--- src/rtl/uart_rx.sv ---
// UART receiver: 2-flop synchronised rx line, mid-bit sampling FSM, no parity, one stop bit.
// Emits a one-cycle rx_valid_o per good frame or frame_err_o when the stop bit is low.
module uart_rx #(
    parameter int CLKS_PER_BIT = 868,
    parameter int DATA_BITS    = 8,
    parameter int CNT_WIDTH    = 16
) (
    input  logic                 clk_i,
    input  logic                 rst_i,
    input  logic                 rx_i,
    output logic [DATA_BITS-1:0] rx_data_o,
    output logic                 rx_valid_o,
    output logic                 frame_err_o,
    output logic                 rx_busy_o
);

    localparam int IDX_W = $clog2(DATA_BITS);
    localparam logic [CNT_WIDTH-1:0] HALF_LAST = CNT_WIDTH'(CLKS_PER_BIT / 2 - 1);
    localparam logic [CNT_WIDTH-1:0] BIT_LAST  = CNT_WIDTH'(CLKS_PER_BIT - 1);
    localparam logic [IDX_W-1:0]     IDX_LAST  = IDX_W'(DATA_BITS - 1);

    typedef enum logic [2:0] {IDLE, START, DATA, STOP, BRK_WAIT} state_t;

    logic                 rx_p0, rx_p1, rx_s;
    state_t               state, state_n;
    logic [CNT_WIDTH-1:0] cnt, cnt_n;
    logic [IDX_W-1:0]     idx, idx_n;
    logic [DATA_BITS-1:0] shift, shift_n, data_n;
    logic                 valid_n, err_n;

    // Stage p0/p1: metastability synchroniser, idles high like the line
    always_ff @(posedge clk_i or posedge rst_i) begin
        if (rst_i) begin
            rx_p0 <= 1'b1;
            rx_p1 <= 1'b1;
        end else begin
            rx_p0 <= rx_i;
            rx_p1 <= rx_p0;
        end
    end

    assign rx_s = rx_p1;

    always_ff @(posedge clk_i or posedge rst_i) begin
        if (rst_i) begin
            state       <= IDLE;
            cnt         <= '0;
            idx         <= '0;
            shift       <= '0;
            rx_data_o   <= '0;
            rx_valid_o  <= 1'b0;
            frame_err_o <= 1'b0;
        end else begin
            state       <= state_n;
            cnt         <= cnt_n;
            idx         <= idx_n;
            shift       <= shift_n;
            rx_data_o   <= data_n;
            rx_valid_o  <= valid_n;
            frame_err_o <= err_n;
        end
    end

    always_comb begin
        state_n = state;
        cnt_n   = cnt + 1'b1;
        idx_n   = idx;
        shift_n = shift;
        data_n  = rx_data_o;
        valid_n = 1'b0;
        err_n   = 1'b0;
        case (state)
            IDLE: begin
                cnt_n = '0;
                if (!rx_s) state_n = START;
            end
            START: begin
                if (cnt == HALF_LAST) begin
                    cnt_n = '0;
                    idx_n = '0;
                    // A high line at mid-start means the edge was a glitch
                    state_n = rx_s ? IDLE : DATA;
                end
            end
            DATA: begin
                if (cnt == BIT_LAST) begin
                    cnt_n        = '0;
                    shift_n[idx] = rx_s;
                    idx_n        = idx + 1'b1;
                    if (idx == IDX_LAST) begin
                        idx_n   = '0;
                        state_n = STOP;
                    end
                end
            end
            STOP: begin
                if (cnt == BIT_LAST) begin
                    cnt_n = '0;
                    if (rx_s) begin
                        data_n  = shift;
                        valid_n = 1'b1;
                        state_n = IDLE;
                    end else begin
                        err_n   = 1'b1;
                        state_n = BRK_WAIT;
                    end
                end
            end
            BRK_WAIT: begin
                cnt_n = '0;
                if (rx_s) state_n = IDLE;
            end
            default: begin
                cnt_n   = '0;
                state_n = IDLE;
            end
        endcase
    end

    assign rx_busy_o = (state != IDLE);

endmodule

--- config.mk ---
export PLATFORM = ihp-sg13g2
export DESIGN_NAME = uart_rx
export DESIGN_NICKNAME = d
export VERILOG_FILES = /design/src/rtl/uart_rx.sv
export SDC_FILE = /design/constraint.sdc
export NUM_CORES = 1
export LEC_CHECK = 0
export BUFFER_PORTS_ARGS = -buffer_cell sg13g2_buf_2
export CORE_MARGIN = 25
export CORE_UTILIZATION = 45
export DETAILED_ROUTE_END_ITERATION = 10
export PLACE_DENSITY = 0.67
export SETUP_SLACK_MARGIN = 0.02
export SLEW_MARGIN = 5
export SYNTH_ARGS = -nofsm -noshare
export SYNTH_HDL_FRONTEND = slang
export SYNTH_SLANG_ARGS = --single-unit
export TNS_END_PERCENT = 5
--- constraint.sdc ---
create_clock -name clk_i -period 1.4 [get_ports clk_i]
set_input_delay 0.28 -clock clk_i [delete_from_list [all_inputs] [get_ports clk_i]]
set_output_delay 0.28 -clock clk_i [all_outputs]
set_load 0.01 [all_outputs]
==> results of run 1 <==
==> stage by stage <==
step                       TNS, ns  util, %
after floorplan                  0        -
after global placement           0    49.63
after detailed placement         0    49.63
after CTS                        0    51.73
after global routing      -0.06391    51.85
final                            0    51.85
==> timing repair <==
item / in CTS / in global routing
endpoints found under the hold margin: 0 / 0
setup buffers: 0 / 1
endpoints found under the setup margin: 0 / 20
resized for setup: 0 / 1
==> area by class of cell <==
cell class | instances | area [sq um]
Fill cell | 460 | 3738
Sequential cell | 42 | 2058
Multi-Input combinational cell | 133 | 1481
Timing Repair Buffer | 31 | 257.6
Clock buffer | 9 | 130.6
Inverter | 12 | 65.32
Clock inverter | 6 | 32.66
==> synth_stat cells <==
| cell | instances |
|---|---|
| a21oi_1 | 6 |
| a221oi_1 | 1 |
| a22oi_1 | 1 |
| and2_1 | 1 |
| and3_1 | 5 |
| and4_1 | 2 |
| buf_1 | 2 |
| buf_2 | 1 |
| buf_8 | 1 |
| dfrbpq_1 | 42 |
| inv_1 | 12 |
| mux2_1 | 16 |
| mux2_2 | 1 |
| nand2_1 | 8 |
| nand2b_1 | 7 |
| nand3_1 | 11 |
| nand3b_1 | 1 |
| nand4_1 | 12 |
| nor2_1 | 26 |
| nor2b_1 | 5 |
| nor3_1 | 1 |
| nor4_1 | 5 |
| nor4_2 | 2 |
| o21ai_1 | 4 |
| or2_1 | 2 |
| or3_1 | 2 |
| xnor2_1 | 8 |
| xor2_1 | 6 |
==> where the power goes <==
group          switching, mW  internal, mW
sequential            0.0527          1.72
combinational         0.0955        0.0837
clock                  0.270         0.249
total                  0.418          2.06
==> cell families (layout without fill, tap and decap cells) <==
kind of cell,after synthesis,in the layout,synth area share [%]
simple gates,90,90,23.31
compound gates,12,12,3.180
xor+xnor,14,14,5.567
buf+inv,16,58,3.082
flops,42,42,56.36
mux,17,17,8.499
==> routing by layer <==
metal / global-route usage [%] / share of wire, % / vias to the layer above
Metal2: 12.03 / 58 / 662
Metal3: 5.820 / 40 / 16
Metal1: - / - / 776
Metal5: 0 / 0 / -
Metal4: 0.02364 / 2.0 / 0
==> registers in the layout, summed over array words and instances (netlist names) <==
signal / flops
cnt: 16
rx_data_o: 8
frame_err_o: 1
rx_p0: 1
rx_valid_o: 1
state: 3
rx_p1: 1
shift: 8
idx: 3
==> how the worst min path moves through the flow <==
stage | from | to | cells after the start | slack (ns)
5_1_grt | rx_i | rx_p0$_DFF_PP1_ | 2 | 0.13
3_5_place_dp | rx_p0$_DFF_PP1_ | rx_p1$_DFF_PP1_ | 0 | 0.19
6_report | rx_i | rx_p0$_DFF_PP1_ | 2 | 0.15
2_1_floorplan | rx_p0$_DFF_PP1_ | rx_p1$_DFF_PP1_ | 0 | 0.18
3_3_place_gp | rx_p0$_DFF_PP1_ | rx_p1$_DFF_PP1_ | 0 | 0.18
4_1_cts | rx_i | rx_p0$_DFF_PP1_ | 2 | 0.14
==> critical path, stage by stage, from the launching register on <==
cell	delay, ns
dfrbpq_1	0.19
buf_1	0.12
nand4_1	0.19
nor4_1	0.33
nand3_1	0.17
xor2_1	0.12
nor2_1	0.06
==> summary.txt, run 1 <==
Run status
  – Status: finished, final reports clean

Logic synthesis
  – Yosys Warn Count: 1
  – Ranking of synthesized cells by area: dfrbpq_1 56%, mux2_1 8.0%, nor2_1 5.2%
  – Post-synthesis sequential area ratio: 56.36%
  – Syn Nets: 194
  – Cells after Synth: 191
  – Top-area cell type share of the netlist area: 56.36%
  – FF+latch count, synth: 42
  – Syn Area/Cell: 19.11 sq um
  – Unique masters post-synth: 28
  – Post-Syn Area: 3651 sq um
  – Cell accounting for the most synthesized area: dfrbpq_1

STA
  – Fin. Hold Viols: 0
  – Slew @ Worst Pin: 0.3338 ns
  – Worst slew margin: 86.69%
  – RSZ-0062 raised after global routing: true
  – Fin crit share: 93.15%
  – Fin crit period: 1.304 ns
  – Final setup viols: 0
  – Slew Viols, Final: 0
  – Final WS setup: 0.09589 ns
  – Max Clk Rate: 766.8 MHz
  – Worst Hold Slack: 0.1532 ns
  – Max-fanout violation count: 0
  – Max Clock Skew: 0.003413 ns

Global route
  – Largest net degree at the start of global routing: 9
  – Vias in the first global route: 1487
  – First-pass GRT wire length: 9237 um
  – Overflow left after global routing: 0
  – Total GRT Usage: 4.278%
  – Initial antenna violation count: 0

Cells and area
  – Final instance area: 4024 sq um
  – N_diodes: 0
  – Area Growth Syn to Fin: 10.24%
  – Most common cell after layout, fill and taps aside: dfrbpq_1
  – Commonest cells after routing, fill and taps aside: 42 x dfrbpq_1, 26 x nor2_1, 18 x inv_1
  – Final std cells w/o fill: 233
  – Share of layout cells above drive strength 1: 11.59%
  – Final nets: 232

Die
  – Die X: 140.1 um
  – Initial Util: 47.03%
  – Die Height: 140.1 um
  – Row count: 23
  – Ports: 14
  – N_taps: 0
  – Core area: 7762 sq um
  – Die area: 19620 sq um

Drt
  – Metal3 wire length: 2287 um
  – WL Metal2: 3267 um
  – Residual DRC: 0
  – WL/cell: 24.33 um
  – DRT iter0 DRCs: 76
  – ANT nets after route: 0
  – DR vias: 1454
  – Routed Metal4 length: 112 um
  – DRT Pass-1 Iters: 4
  – Vias per cell: 6.240
  – Final WL: 5668 um

Clock tree
  – Hold_buf cts: 0
  – CTS clk-pin slew, worst paths: 0.04 ns
  – CTS tree: built
  – H-tree depth: 3
  – TritonCTS Buffers: 9
  – Worst skew pair latency: 0.23 ns
  – CTS max path bufs: 2
  – CTS Root Cell: buf_4
  – Clock Sinks: 42

Worst setup path
  – R2r endpoint: cnt[15]$_DFF_PP0_
  – R2R cell count: 6
  – Worst Setup SP: cnt[5]$_DFF_PP0_
  – Reg2Reg Setup Slack: 0.1 ns
  – Required time worst endpoint: 1.50 ns
  – Critical path arrival: 1.41 ns
  – Critical Path End: cnt[15]$_DFF_PP0_
  – CP endpoint kind: register
  – CP startpoint kind: register
  – Crit-path max FO: 4
  – Crit path kind: register to register
  – R2R Path Start: cnt[5]$_DFF_PP0_

Placed design
  – Placed Area: 3852 sq um
  – Port Buf Inserts: 13
  – Post-detail-place hpwl: 4331 um
  – Pre-CTS worst setup slack: 0.04844 ns
  – RePlAce Congestion: 0.4888
  – Placed cells: 217

Power
  – Power Density: 614.6 nW/um^2
  – Leakage power: 245.7 nW
  – Maximum VDD drop: 0.004567 V
  – Power consumption: 2.473 mW

Flow run
  – Max Cap Viol: 0

Min path
  – Hold WC Path Type: primary input to register
No activity file was read; power rests on OpenSTA's default activity.
==> run 2, diff against run 1 <==
--- a/config.mk
+++ b/config.mk
@@ -5,9 +5,10 @@
 export SDC_FILE = /design/constraint.sdc
 export NUM_CORES = 1
 export LEC_CHECK = 0
-export BUFFER_PORTS_ARGS = -buffer_cell sg13g2_buf_2
+export BUFFER_PORTS_ARGS = -buffer_cell sg13g2_buf_4
 export CORE_MARGIN = 25
 export CORE_UTILIZATION = 45
+export CTS_CLUSTER_SIZE = 7
 export DETAILED_ROUTE_END_ITERATION = 10
 export PLACE_DENSITY = 0.67
 export SETUP_SLACK_MARGIN = 0.02
==> summary.txt, run 2 (synthesis results as in run 1) <==
Run status
  – Status: finished, final reports clean

Global route
  – Overflow left after global routing: 0 (unchanged)
  – Total GRT Usage: 4.257% (-0.021 points)
  – Initial antenna violation count: 0 (unchanged)
  – First-pass GRT wire length: 9244 um (about the same)
  – GR Layer Usage Metal3: 6.216% (+0.40 points)
  – Metal4 usage: 0% (-0.024 points)
  – Global-route track usage on Metal2: 11.44% (-0.59 points)
  – Largest net degree at the start of global routing: 9 (unchanged)
  – Busiest layer in global routing: Metal2
  – Vias in the first global route: 1527 (+2.7%)

Cells and area
  – Register area: 2058 sq um (unchanged)
  – Commonest cells after routing, fill and taps aside: 42 x dfrbpq_1, 26 x nor2_1, 24 x buf_4
  – Final instance area: 4128 sq um (+2.6%)
  – # fillers: 449 (-2.4%)
  – N_diodes: 0 (unchanged)
  – Biggest regs: cnt: 16 flops, rx_data_o: 8 flops, shift: 8 flops
  – Max FFs per register: 16 (unchanged)
  – Share of layout cells above drive strength 1: 13.25% (+1.7 points)
  – Multi-input gate area: 1481 sq um (unchanged)
  – Final nets: 233 (+0.43%)
  – Area Growth Syn to Fin: 13.07%
  – Largest reg by FF count: cnt
  – Most common cell after layout, fill and taps aside: dfrbpq_1

Clock tree
  – CTS clk-pin slew, worst paths: 0.04 ns (about the same)
  – H-tree depth: 3 (unchanged)
  – CTS max path bufs: 2 (unchanged)
  – TritonCTS Buffers: 9 (unchanged)
  – CTS tree: built
  – Worst skew pair latency: 0.23 ns (about the same)
  – CTS Root Cell: buf_4
  – Clock Sinks: 42 (unchanged)

Drt
  – DRT iter0 DRCs: 88 (+16%)
  – Metal3 wire length: 2364 um (+3.4%)
  – Final WL: 5569 um (-1.7%)
  – DR vias: 1454 (unchanged)
  – Vias per cell: 6.214 (-0.43%)
  – WL Metal2: 3116 um (-4.6%)
  – Routed Metal4 length: 89 um (-21%)
  – ANT nets after route: 0 (unchanged)
  – DRT Pass-1 Iters: 4 (unchanged)
  – WL/cell: 23.80 um (-2.2%)
  – Residual DRC: 0 (unchanged)

Flow run
  – Max Cap Viol: 0 (unchanged)

STA
  – Worst slew margin: 87.64% (+0.95 points)
  – Fin. Hold Viols: 0 (unchanged)
  – TNS Setup: 0 ns (unchanged)
  – Final setup viols: 0 (unchanged)
  – Fin crit period: 1.289 ns (-0.01513 ns)
  – Fin crit share: 92.07% (-1.1 points)
  – Max Clk Rate: 775.8 MHz (+1.2%)
  – RSZ-0062 raised after global routing: true
  – Max-fanout violation count: 0 (unchanged)
  – Worst Hold Slack: 0.1673 ns (+0.01408 ns)
  – Max Clock Skew: 0.005400 ns (+0.001987 ns)
  – Slew @ Worst Pin: 0.3100 ns (-0.02376 ns)
  – Slew Viols, Final: 0 (unchanged)

Die
  – Core area: 7762 sq um (unchanged)
  – Ports: 14 (unchanged)
  – Initial Util: 47.03% (unchanged)
  – Die Height: 140.1 um (unchanged)
  – Die X: 140.1 um (unchanged)
  – N_taps: 0 (unchanged)
  – Die area: 19620 sq um (unchanged)
  – Row count: 23 (unchanged)

Worst setup path
  – Reg2Reg Setup Slack: 0.11 ns (+0.02 ns)
  – Required time worst endpoint: 1.51 ns (about the same)
  – CP startpoint kind: register
  – Critical path arrival: 1.40 ns (about the same)
  – CP endpoint kind: register
  – R2R Path Start: cnt[11]$_DFF_PP0_
  – Crit-path max FO: 8 (+4)
  – Crit path kind: register to register
  – R2R cell count: 6 (unchanged)
  – Worst Setup SP: cnt[11]$_DFF_PP0_
  – R2r endpoint: shift[5]$_DFFE_PP0P_
  – Critical Path End: shift[5]$_DFFE_PP0P_

Placed design
  – Post-detail-place hpwl: 4190 um (-3.3%)
  – RePlAce Congestion: 0.4895 (+0.14%)
  – Placed Area: 3934 sq um (+2.1%)
  – Port Buf Inserts: 13 (unchanged)

Power
  – Leakage power: 245.4 nW (-0.12%)
  – Maximum VDD drop: 0.004832 V (+5.8%)
  – Power Density: 601.0 nW/um^2 (-2.2%)

Min path
  – Hold WC Path Type: primary input to register
  – Hold depth: 2 (unchanged)
[run 2: cell type report]
class | instances | area share, %
Timing Repair Buffer | 32 | 8.747
Clock buffer | 9 | 3.165
Inverter | 12 | 1.582
Sequential cell | 42 | 49.85
Multi-Input combinational cell | 133 | 35.87
Clock inverter | 6 | 0.7912
[run 2: worst min-delay path by stage]
stage	startpoint	endpoint	slack [ns]
floorplan	rx_p0$_DFF_PP1_	rx_p1$_DFF_PP1_	0.18
global placement	rx_p0$_DFF_PP1_	rx_p1$_DFF_PP1_	0.19
detailed placement	rx_p0$_DFF_PP1_	rx_p1$_DFF_PP1_	0.18
CTS	rx_i	rx_p0$_DFF_PP1_	0.16
global route	rx_i	rx_p0$_DFF_PP1_	0.14
finish	rx_i	rx_p0$_DFF_PP1_	0.17
[run 2: critical path, cell delays in order, from the launching register on]
cell,delay (ns)
dfrbpq_1,0.21
nor4_2,0.18
nand3_1,0.18
nor4_2,0.14
buf_4,0.16
nand4_1,0.15
mux2_1,0.16
[run 2: metrics by stage]
stage	cells	power, mW	util, %	setup slack (ns)
after floorplan	191	1.919	-	0.02292
after global placement	216	1.973	50.68	0.04458
after detailed placement	216	1.977	50.68	0.02196
after CTS	231	2.499	52.81	0.01638
after global routing	234	2.579	53.18	0.008204
final	234	2.481	53.18	0.1110
[run 2: where the power goes]
part           switching (mW)  internal, mW
clock                   0.273         0.249
combinational          0.0893        0.0845
sequential             0.0611          1.72
total                   0.424          2.06
[run 2: layer usage]
layer,vias up,share of wire [%]
Metal1,781,-
Metal5,-,0
Metal3,18,42
Metal4,0,1.6
Metal2,655,56
[run 2: repair_timing]
| item | CTS | global route |
|---|---|---|
| setup buffers | 0 | 3 |
| endpoints found under the hold margin | 0 | 0 |
| hold buffers | 0 | 0 |
| resized for setup | 1 | 2 |
| pin swaps | 0 | 3 |
| setup endpoints to repair | 2 | 16 |
==> run 3, diff against run 2 <==
--- a/config.mk
+++ b/config.mk
@@ -10,7 +10,7 @@
 export CORE_UTILIZATION = 45
 export CTS_CLUSTER_SIZE = 7
 export DETAILED_ROUTE_END_ITERATION = 10
-export PLACE_DENSITY = 0.67
+export PLACE_DENSITY = 0.64
 export SETUP_SLACK_MARGIN = 0.02
 export SLEW_MARGIN = 5
 export SYNTH_ARGS = -nofsm -noshare
==> constraint.sdc (replaced) <==
create_clock -name clk_i -period 1.6 [get_ports clk_i]
set_input_delay 0.32 -clock clk_i [delete_from_list [all_inputs] [get_ports clk_i]]
set_output_delay 0.32 -clock clk_i [all_outputs]
set_load 0.01 [all_outputs]
==> summary.txt, run 3 (synthesis results as in run 1) <==
Run status
  – Status: finished, final reports clean

Worst setup path
  – Reg2Reg Setup Slack: 0.18 ns (+0.07 ns)
  – Crit path kind: register to register
  – Crit-path max FO: 8 (unchanged)
  – R2r endpoint: rx_data_o[5]$_DFFE_PP0P_
  – R2R cell count: 5 (-1)
  – Critical path arrival: 1.52 ns (+0.12 ns)
  – R2R Path Start: cnt[11]$_DFF_PP0_
  – Worst Setup SP: cnt[11]$_DFF_PP0_
  – Required time worst endpoint: 1.71 ns (+0.20 ns)
  – CP startpoint kind: register
  – Critical Path End: rx_data_o[5]$_DFFE_PP0P_
  – CP endpoint kind: register

Cells and area
  – Commonest cells after routing, fill and taps aside: 42 x dfrbpq_1, 26 x nor2_1, 22 x buf_4
  – Biggest regs: cnt: 16 flops, rx_data_o: 8 flops, shift: 8 flops
  – N_diodes: 0 (unchanged)
  – Max FFs per register: 16 (unchanged)
  – Largest reg by FF count: cnt
  – Share of layout cells above drive strength 1: 12.23% (-1.0 points)
  – Most common cell after layout, fill and taps aside: dfrbpq_1
  – Area Growth Syn to Fin: 11.28%
  – Final nets: 228 (-2.1%)

STA
  – Slew @ Worst Pin: 0.3821 ns (+0.07214 ns)
  – Fin crit share: 88.52% (-3.6 points)
  – Fin crit period: 1.416 ns (+0.1273 ns)
  – RSZ-0062 raised after global routing: false
  – Final setup viols: 0 (unchanged)
  – Max Clk Rate: 706.1 MHz (-9.0%)
  – Slew Viols, Final: 0 (unchanged)
  – Worst Hold Slack: 0.2017 ns (+0.03443 ns)
  – Worst slew margin: 84.76% (-2.9 points)
  – Fin. Hold Viols: 0 (unchanged)
  – Final WS setup: 0.1837 ns (+0.07269 ns)
  – Max-fanout violation count: 0 (unchanged)
  – TNS Setup: 0 ns (unchanged)
  – Max Clock Skew: 0.009054 ns (+0.003654 ns)

Drt
  – DRT Pass-1 Iters: 4 (unchanged)
  – DRT iter0 DRCs: 136 (+55%)
  – DR vias: 1480 (+1.8%)
  – ANT nets after route: 0 (unchanged)
  – Final WL: 5723 um (+2.8%)
  – Vias per cell: 6.463 (+4.0%)
  – WL/cell: 24.99 um (+5.0%)
  – Residual DRC: 0 (unchanged)

Power
  – Maximum VDD drop: 0.004930 V (+2.0%)
  – Leakage power: 251.3 nW (+2.4%)
  – Power consumption: 2.161 mW (-13%)
  – Power Density: 532.0 nW/um^2 (-11%)

Clock tree
  – CTS-repair resized insts: 0 (-1)
  – CTS tree: built
  – Worst skew pair latency: 0.23 ns (about the same)
  – CTS Root Cell: buf_4
  – TritonCTS Buffers: 9 (unchanged)
  – H-tree depth: 3 (unchanged)
  – CTS max path bufs: 2 (unchanged)
  – Clock Sinks: 42 (unchanged)
  – Setup repair bufs after CTS: 0 (unchanged)
  – CTS clk-pin slew, worst paths: 0.05 ns (about the same)
  – Hold_buf cts: 0 (unchanged)

Die
  – Core area: 7762 sq um (unchanged)
  – Row count: 23 (unchanged)
  – Die Height: 140.1 um (unchanged)
  – N_taps: 0 (unchanged)
  – Die area: 19620 sq um (unchanged)
  – Ports: 14 (unchanged)
  – Die X: 140.1 um (unchanged)
  – Initial Util: 47.03% (unchanged)

Flow run
  – Max Cap Viol: 0 (unchanged)

Global route
  – Vias in the first global route: 1527 (unchanged)
  – Overflow left after global routing: 0 (unchanged)
  – Total GRT Usage: 4.370% (+0.11 points)
  – First-pass GRT wire length: 9511 um (+2.9%)
  – Largest net degree at the start of global routing: 9 (unchanged)
  – Initial antenna violation count: 0 (unchanged)

Placed design
  – Post-detail-place hpwl: 4337 um (+3.5%)
  – Port Buf Inserts: 13 (unchanged)
  – Pre-CTS worst setup slack: 0.1739 ns (+0.1520 ns)
  – RePlAce Congestion: 0.4900 (+0.10%)

Min path
  – Hold WC Path Type: register to register
  – Hold depth: 0 (-2)
==> run 3: through the flow <==
step	util, %	cell area (sq um)	std cells
2_1_floorplan	-	3651	191
4_1_cts	52.34	4062	229
3_5_place_dp	50.23	3899	214
3_3_place_gp	50.23	3899	214
5_1_grt	52.34	4062	229
6_report	52.34	4062	229
==> run 3: cell type report <==
cell class	instances	area, sq um
sequential	42	2058
clock buffer	9	130.6
timing repair buffer	27	295.7
fill	429	3700
clock inverter	6	32.66
multi-input combinational	133	1481
inverter	12	65.32
==> run 3: power by group <==
part / switching, mW / internal, mW
Combinational: 0.0764 / 0.0709
Sequential: 0.0553 / 1.51
Clock: 0.232 / 0.218
==> run 3: critical path, stage by stage (launching register included) <==
cell	delay [ns]
dfrbpq_1	0.22
nor4_2	0.16
nand3_1	0.16
nor4_2	0.21
and3_1	0.33
mux2_1	0.22
==> run 3: worst min path at each step <==
stage | start | endpoint
6_report | rx_p0$_DFF_PP1_ | rx_p1$_DFF_PP1_
5_1_grt | rx_i | rx_p0$_DFF_PP1_
4_1_cts | rx_i | rx_p0$_DFF_PP1_
3_5_place_dp | rx_p0$_DFF_PP1_ | rx_p1$_DFF_PP1_
3_3_place_gp | rx_p0$_DFF_PP1_ | rx_p1$_DFF_PP1_
2_1_floorplan | rx_p0$_DFF_PP1_ | rx_p1$_DFF_PP1_
==> run 3: metal layers <==
metal | track usage (%) | wire (um)
Metal2 | 11.16 | 3006
Metal3 | 6.829 | 2598
Metal4 | 0 | 118
Metal5 | 0 | 0
